**src/rtl/bcd_counter_7seg.sv**
```systemverilog
// Single-digit BCD counter (0-9) with a direct seven-segment decode.
// `enter` starts/stops counting in count mode (mode=0) or loads a preset digit
// in load mode (mode=1). Optional build macro BCD_COUNTER_SEG_ACTIVE_LOW_EN
// inverts the segment outputs for common-anode displays.
module bcd_counter_7seg #(
  parameter int unsigned TICK_DIV = 1
) (
  input  logic       clk,
  input  logic       rstn,   // synchronous, active-high despite the name
  input  logic [3:0] load,
  input  logic       mode,
  input  logic       enter,
  output logic [6:0] OUT
);

  localparam int unsigned PW = (TICK_DIV > 1) ? $clog2(TICK_DIV) : 1;
  localparam logic [PW-1:0] PreMax = PW'(TICK_DIV - 1);

  logic [3:0]    r_digit, w_digit_d;
  logic          r_run, w_run_d;
  logic [PW-1:0] r_pre, w_pre_d;
  logic          r_enter_q;
  logic          w_enter_rise;
  logic [3:0]    w_digit_inc;
  logic [6:0]    w_seg;

  assign w_enter_rise = enter & ~r_enter_q;
  assign w_digit_inc  = (r_digit == 4'd9) ? 4'd0 : r_digit + 4'd1;

  // Next-state for digit, run flag and prescaler.
  always_comb begin
    w_digit_d = r_digit;
    w_run_d   = r_run;
    w_pre_d   = '0;
    if (mode) begin
      // Load mode: counting frozen, run preserved, out-of-range presets dropped.
      if (w_enter_rise && (load <= 4'd9)) begin
        w_digit_d = load;
      end
    end else if (w_enter_rise) begin
      // Start/stop edge never increments and restarts the prescale period.
      w_run_d = ~r_run;
    end else if (r_run) begin
      if (r_pre == PreMax) begin
        w_digit_d = w_digit_inc;
      end else begin
        w_pre_d = r_pre + 1'b1;
      end
    end
  end

  // State registers with synchronous reset taking priority.
  always_ff @(posedge clk) begin
    if (rstn) begin
      r_digit   <= 4'd0;
      r_run     <= 1'b0;
      r_pre     <= '0;
      r_enter_q <= 1'b0;
    end else begin
      r_digit   <= w_digit_d;
      r_run     <= w_run_d;
      r_pre     <= w_pre_d;
      r_enter_q <= enter;
    end
  end

  // Segment decode, bit 0 = a ... bit 6 = g, active-high.
  always_comb begin
    w_seg = 7'h00;
    case (r_digit)
      4'd0: w_seg = 7'h3F;
      4'd1: w_seg = 7'h06;
      4'd2: w_seg = 7'h5B;
      4'd3: w_seg = 7'h4F;
      4'd4: w_seg = 7'h66;
      4'd5: w_seg = 7'h6D;
      4'd6: w_seg = 7'h7D;
      4'd7: w_seg = 7'h07;
      4'd8: w_seg = 7'h7F;
      4'd9: w_seg = 7'h6F;
      default: w_seg = 7'h00;
    endcase
  end

`ifdef BCD_COUNTER_SEG_ACTIVE_LOW_EN
  assign OUT = ~w_seg;
`else
  assign OUT = w_seg;
`endif

endmodule

```
**config.mk**
```make
export PLATFORM = ihp-sg13g2
export DESIGN_NAME = bcd_counter_7seg
export DESIGN_NICKNAME = d
export VERILOG_FILES = /design/src/rtl/bcd_counter_7seg.sv
export SDC_FILE = /design/constraint.sdc
export NUM_CORES = 1
export LEC_CHECK = 0
export ABC_AREA = 1
export BUFFER_PORTS_ARGS = -buffer_cell sg13g2_buf_2
export CORE_AREA = 18 18 81 84
export CTS_BUF_LIST = sg13g2_buf_16
export CTS_CLUSTER_SIZE = 4
export DETAILED_ROUTE_END_ITERATION = 16
export DIE_AREA = 0 0 99 102
export GPL_TIMING_DRIVEN = 0
export PLACE_DENSITY_LB_ADDON = 0.1
export SETUP_SLACK_MARGIN = 0.02
export SYNTH_ARGS = -nofsm -noshare
export SYNTH_HDL_FRONTEND = slang
export SYNTH_SLANG_ARGS = --single-unit
```
**constraint.sdc**
```tcl
create_clock -name clk -period 1.2 [get_ports clk]
set_clock_uncertainty 0.2 [all_clocks]
set_input_delay 0.12 -clock clk [delete_from_list [all_inputs] [get_ports clk]]
set_output_delay 0.12 -clock clk [all_outputs]
set_load 0.02 [all_outputs]
```
==> flow_metrics.py, run 1 <==
metrics = {
    "synthesis": {
        "netlist_top_cells_area": "dfrbpq_1 50%, nand2_1 14%, nor2_1 4.7%",
        "yosysWarnings": 1,
        "ys_seq_area_frac": 0.4961,
        "avgSynthCellArea_um2": 14.11,
        "synth_top_area_cell": "dfrbpq_1",
        "syn_area_um2": 1383,
        "syn_inst": 98,
        "yosys.area.top_type_share": 0.4961,
        "ys_seq_elements": 14,
        "yosysUniqueCellTypes": 20,
    },
    "cts": {
        "cts.path.max_buffers": 2,
        "clkSlewWorstSetupHoldPaths_ps": 20,
        "cts_tree": "done",
        "clock_latency_ps": 120,
        "numCtsBuffers": 3,
        "h-tree-depth": 1,
        "cts-root-buf": "buf_16",
        "cts.sinks": 14,
    },
    "placed_design": {
        "portBuffers": 14,
        "gp_congestion": 0.4555,
        "placed_cells": 125,
        "hpwl_mm": 1.775,
    },
    "global_route": {
        "track_usage": 0.03682,
        "grt-ovfl-total": 0,
        "grt_max_degree": 9,
        "antenna_found_initial": 0,
        "grt_pass1_vias": 705,
        "grt_first_pass_wirelength_mm": 4.118,
    },
    "die": {
        "start_util": 0.3448,
        "rows": 17,
        "die_area_um2": 10100,
        "taps": 0,
        "coreArea_um2": 4010,
        "die_x_um": 99,
        "die_h_um": 102,
        "io_pins": 15,
    },
    "routing": {
        "drtIter0Drc": 32,
        "drc": 0,
        "wl_mm": 2.365,
        "dr.pass1.iters": 4,
        "viasPerCell": 4.859,
        "wl_per_cell_um": 16.65,
        "final_antenna_net_count": 0,
        "via_count": 690,
    },
    "critical_path": {
        "cp_slowest_stage_delay_ps": 190,
        "critical_path_class": "register to register",
        "critPathArrivalTime_ps": 1170,
        "path_cells": "buf_1, xnor2_1, nor3_1, nor2b_1, nor2_2, nor2_2, nand3_1, buf_4, nand3_1, nor2_1, nor2_1",
        "start_kind": "register",
        "cp-end-kind": "register",
        "critical-path-slowest-cell": "dfrbpq_2",
        "required_ps": 1010,
        "worstPathMaxFanout": 5,
    },
    "finish": {
        "drive_gt1_frac": 0.3028,
        "fin_nets": 151,
        "areaGrowthSynthToFinish_pct": 39.37,
        "fin_cells": 142,
        "utilization": 0.4805,
        "antenna_cells": 0,
    },
    "pwr": {
        "leakage_uw": 0.1392,
        "p_sw_frac": 0.1669,
        "switching_power_uw": 218.9,
        "comb_power_share": 0.116,
        "power.density_nw_per_um2": 680.7,
        "seqPwrFrac": 0.511,
        "p_clk_frac": 0.373,
        "p_total_uw": 1312,
        "peakVddDrop_v": 0.01287,
        "p_int_uw": 1093,
    },
    "timing": {
        "finalCriticalPeriod_ps": 1360,
        "rsz0062_at_grt": "yes",
        "drv_fanout": 0,
        "clock.fmax_mhz": 735.5,
        "setup_viol": 7,
        "max-slew-margin-rel": 0.9378,
        "tightest_slew_ps": 155.9,
        "finalCritPeriodShare": 1.133,
        "hold_viol": 0,
        "final_max_slew_viol_count": 0,
        "worst_slack_ps": -159.6,
    },
    "outcome": {
        "violations": "setup timing",
        "status": "complete, but fails checks",
    },
    "min_path": {
        "hp-class": "register to register",
    },
    "job": {
        "cap_violations": 0,
    },
}
-- synthesized netlist by cell type --
cell type / count
dfrbpq_1: 14
and3_1: 1
nand3_1: 4
inv_4: 2
nand3b_1: 1
nor2_2: 3
nand2_2: 2
nand2b_1: 1
nor2b_1: 4
a21oi_1: 6
xnor2_1: 2
inv_1: 10
xor2_1: 1
tielo: 1
o21ai_1: 6
tiehi: 1
nor2b_2: 1
nor3_1: 2
nand2_1: 27
nor2_1: 9
-- area by class of cell --
cell class | count | area, um^2
clock buffers | 3 | 136.1
fillers | 256 | 2083
flip-flops and latches | 14 | 689.5
inverters | 12 | 81.65
clock inverters | 1 | 5.443
repair buffers | 27 | 259.5
tie cells | 15 | 108.9
multi-input cells | 70 | 645.9
-- cell families (layout without fill, tap and decap cells) --
group           after synthesis  count (layout)  synth area share
xor+xnor                      3               3           0.03150
flops                        14              14            0.4961
other cells                   2              15           0.01050
buf+inv                      12              43           0.05512
simple gates                 55              55            0.3281
compound gates               12              12           0.07874
-- cell usage in the layout, fill, tap and decap left out, types with 4 or more instances in the layout --
cell and n:
a21oi_1 4, buf_1 7, buf_2 16, dfrbpq_1 12, inv_1 8, nand2_1 21
nand2_2 8, nand3_1 4, nor2_1 7, nor2_2 5, nor2b_1 4, o21ai_1 6
tiehi 14
-- worst max-delay path: cells and delay by family, from the launching register on --
family	cells	cell delay [ps]
simple gates	8	570
flops	1	190
buf+inv	2	190
xor+xnor	1	90
-- metal layers --
layer	global-route usage	wire length, um	up-vias
Metal5	0	0	-
Metal4	0	7	0
Metal3	0.05425	996	4
Metal2	0.09732	1362	295
Metal1	-	-	391
-- flip-flops by register name, summed over array words and instances, names as in the netlist --
| signal | cells |
|---|---|
| r_run | 1 |
| r_digit | 4 |
| OUT | 7 |
| r_enter_q | 1 |
| r_pre | 1 |
-- timing repair --
action                     CTS  global route
setup buffers                8             2
setup endpoints to repair    8            11
gates resized for setup     12             1
hold endpoints to repair     3             1
hold buffers                 3             1
pin swaps                   13             2
-- power by group through the flow --
stage / combinational, uW / sequential (uW) / clock (uW)
finish: 152 / 670 / 489
floorplan: 67.8 / 688 / 0
global route: 172 / 673 / 517
CTS: 151 / 671 / 498
global placement: 128 / 674 / 0
detailed placement: 129 / 675 / 0
-- metrics by stage --
stage | TNS (ps) | setup slack [ps] | cell area, um^2 | hold slack [ps]
2_1_floorplan | 0 | 18.89 | 1484 | -24.30
3_5_place_dp | -1218 | -195.3 | 1611 | 76.65
5_1_grt | -1776 | -257.9 | 1927 | 113.8
4_1_cts | -627.3 | -105.3 | 1911 | 106.2
6_report | -784.9 | -159.6 | 1927 | 91.62
3_3_place_gp | -1142 | -177.6 | 1611 | 74.34
-- worst paths after layout --
path,from,to,slack [ps],depth (start not counted)
setup / recovery,r_digit[1],OUT[6],-160,11
hold / removal,r_run,r_run,90,2
setup reg to reg,r_digit[1],OUT[6],-160,11
hold reg to reg,r_run,r_run,90,2
No activity file was read; power rests on OpenSTA's default activity.
==> run 2, diff against run 1 <==
- ABC_AREA: 1 -> unset
- ABC_CLOCK_PERIOD_IN_PS: unset -> 1200
- TNS_END_PERCENT: unset -> 30
==> flow_metrics.py, run 2 <==
metrics = {
    "finish": {
        "largest_reg_flops": 7,
        "final_cell_mix": "17 x buf_2, 15 x buf_1, 14 x tiehi, 13 x dfrbpq_1, 8 x o21ai_1",
        "mostFrequentLayoutCell": "buf_2",
        "drive_gt1_frac": 0.2808,
        "fill_cells": 234,
        "antenna_cells": 0,
        "seq_area_um2": 687.7,
        "areaGrowthSynthToFinish_pct": 43.50,
        "fin_nets": 156,
        "multiInputGateArea_um2": 778.4,
    },
    "routing": {
        "via_count": 853,
        "final_antenna_net_count": 0,
        "drtIter0Drc": 48,
        "viasPerCell": 5.842,
        "wl_mm": 3.030,
        "drc": 0,
        "wl_per_cell_um": 20.75,
        "dr.pass1.iters": 4,
    },
    "synthesis": {
        "synth_most_common_cell": "dfrbpq_1",
        "ys_top_cells_by_count": "14 x dfrbpq_1, 8 x o21ai_1",
        "synthMuxAreaShare": 0,
        "yosysUniqueCellTypes": 28,
        "synth_xor_xnor_area_share": 0.02941,
        "syn_inst": 95,
        "avgSynthCellArea_um2": 15.58,
        "yosysWarnings": 1,
        "synth_top_area_cell": "dfrbpq_1",
        "syn_area_um2": 1481,
        "ys_seq_area_frac": 0.4632,
        "synthSimpleGateAreaFrac": 0.2733,
        "ys_seq_elements": 14,
        "yosys.area.top_type_share": 0.4632,
        "synthFlopType": "dfrbpq_1",
        "synth_compound_area_frac": 0.1789,
        "synth_comb_area_leader": "simple AND/OR/NAND/NOR gates",
        "netlist_top_cells_area": "dfrbpq_1 46%, a221oi_1 6.9%, o21ai_1 4.9%",
    },
    "cts": {
        "numCtsBuffers": 3,
        "clock_latency_ps": 120,
        "h-tree-depth": 1,
        "clkSlewWorstSetupHoldPaths_ps": 20,
        "cts.sinks": 14,
        "cts.path.max_buffers": 2,
        "cts_tree": "done",
        "cts-root-buf": "buf_16",
    },
    "placed_design": {
        "gp_congestion": 0.4468,
        "hpwl_mm": 2.078,
        "portBuffers": 13,
    },
    "critical_path": {
        "start_kind": "register",
        "critical-path-slowest-cell": "dfrbpq_2",
        "cpLargestDelayFamily": "simple AND/OR/NAND/NOR gates",
        "rr_startpoint": "r_run",
        "critical_path_class": "register to register",
        "path_cells": "nand2b_1, buf_1, buf_1, nor3_2, o21ai_1, a21oi_2, inv_2, buf_8, nor4_2, a221oi_1",
        "critPathBufInv": 4,
        "cp-end-kind": "register",
        "timing.reg2reg.setup_slack_ps": -240,
        "r2r-end": "OUT[3]",
        "required_ps": 990,
        "cp_slowest_stage_delay_ps": 180,
        "critPathArrivalTime_ps": 1240,
        "worstPathMaxFanout": 8,
        "crit_top_cell": "buf_1",
        "reg2reg_depth": 10,
    },
    "global_route": {
        "grt-ovfl-total": 0,
        "grt_pass1_vias": 841,
        "grt_first_pass_wirelength_mm": 5.090,
        "track_usage": 0.04547,
        "antenna_found_initial": 0,
        "grt_max_degree": 9,
    },
    "pwr": {
        "leakage_uw": 0.1296,
        "peakVddDrop_v": 0.002134,
        "p_total_uw": 1307,
        "power.density_nw_per_um2": 615.1,
    },
    "die": {
        "die_area_um2": 10100,
        "die_h_um": 102,
        "coreArea_um2": 4010,
        "io_pins": 15,
        "start_util": 0.3692,
        "taps": 0,
        "rows": 17,
        "die_x_um": 99,
    },
    "job": {
        "cap_violations": 0,
    },
    "timing": {
        "finalCriticalPeriod_ps": 1443,
        "worst_slack_ps": -243.5,
        "rsz0062_at_grt": "yes",
        "fin_hold_ws_ps": 125.1,
        "finalCritPeriodShare": 1.203,
        "tightest_slew_ps": 232.5,
        "max-slew-margin-rel": 0.9073,
        "clock.fmax_mhz": 692.8,
        "tns_ps": -1678,
        "final_max_slew_viol_count": 0,
        "setup_viol": 11,
        "drv_fanout": 0,
        "hold_viol": 0,
    },
    "min_path": {
        "hp-class": "input port to register",
        "hold_start": "mode",
        "hold_depth": 5,
        "hold_path_end": "r_run",
    },
    "outcome": {
        "status": "complete, but fails checks",
        "violations": "setup timing",
    },
}
[run 2: cell count changes in the layout (fill, tap and decap cells not counted), sizes merged, moves of 2 or more]
cell	before	now
o21ai	6	8
or3	0	3
nor3	2	7
and3	1	3
inv	13	8
or2	0	2
nand3	4	1
nand2	29	7
a21o	0	2
a221oi	0	7
buf	27	38
nor2	12	5
nor4	0	4
[run 2: power by group]
part           switching [uW]  total, uW  internal [uW]
clock network             131        495            364
logic                    83.5        155           71.4
registers                9.72        657            648
[run 2: area by class of cell]
class	count	area share
Multi-Input combinational cell	69	0.3664
Tie cell	15	0.05124
Clock buffer	3	0.06405
Inverter	8	0.02647
Timing Repair Buffer	35	0.1537
Buffer	2	0.01452
Sequential cell	14	0.3237
[run 2: how the worst max path moves through the flow]
| stage | endpoint | start | cells after the start |
|---|---|---|---|
| floorplan | OUT[0] | load[2] | 6 |
| global placement | OUT[1] | enter | 8 |
| detailed placement | OUT[1] | enter | 8 |
| CTS | OUT[3] | r_run | 6 |
| global route | OUT[3] | r_enter_q | 7 |
| finish | OUT[3] | r_run | 10 |
[run 2: per-stage QoR]
stage            util  instances  setup WS (ps)  cell area (um^2)
2_1_floorplan       -        108         -232.0              1584
3_3_place_gp   0.4244        121         -567.7              1702
3_5_place_dp   0.4281        123         -600.5              1716
4_1_cts        0.5253        145         -231.9              2107
5_1_grt        0.5299        146         -348.3              2125
6_report       0.5299        146         -243.5              2125
[run 2: what timing repair did]
item	in CTS	in global routing
endpoints found under the setup margin	11	11
hold buffers	2	0
pin swaps	13	8
endpoints found under the hold margin	2	0
resized for setup	18	1
setup buffers	17	1
[run 2: layer usage]
metal / global-route usage / up-vias / wire length, um
Metal1: - / 441 / -
Metal2: 0.1199 / 391 / 1717
Metal3: 0.06726 / 21 / 1248
Metal4: 0 / 0 / 65
Metal5: 0 / - / 0
[run 2: cell families (layout without fill, tap and decap cells)]
family / count (synthesis) / count (layout)
flops: 14 / 14
simple gates: 42 / 42
xor+xnor: 3 / 3
other cells: 2 / 15
buf+inv: 10 / 48
compound gates: 24 / 24
[run 2: worst min-delay path: cells and delay by family]
family                    cells  cell delay [ps]
buffers and inverters         2              150
and+or+nand+nor               2               80
xor gates and xnor gates      1               70
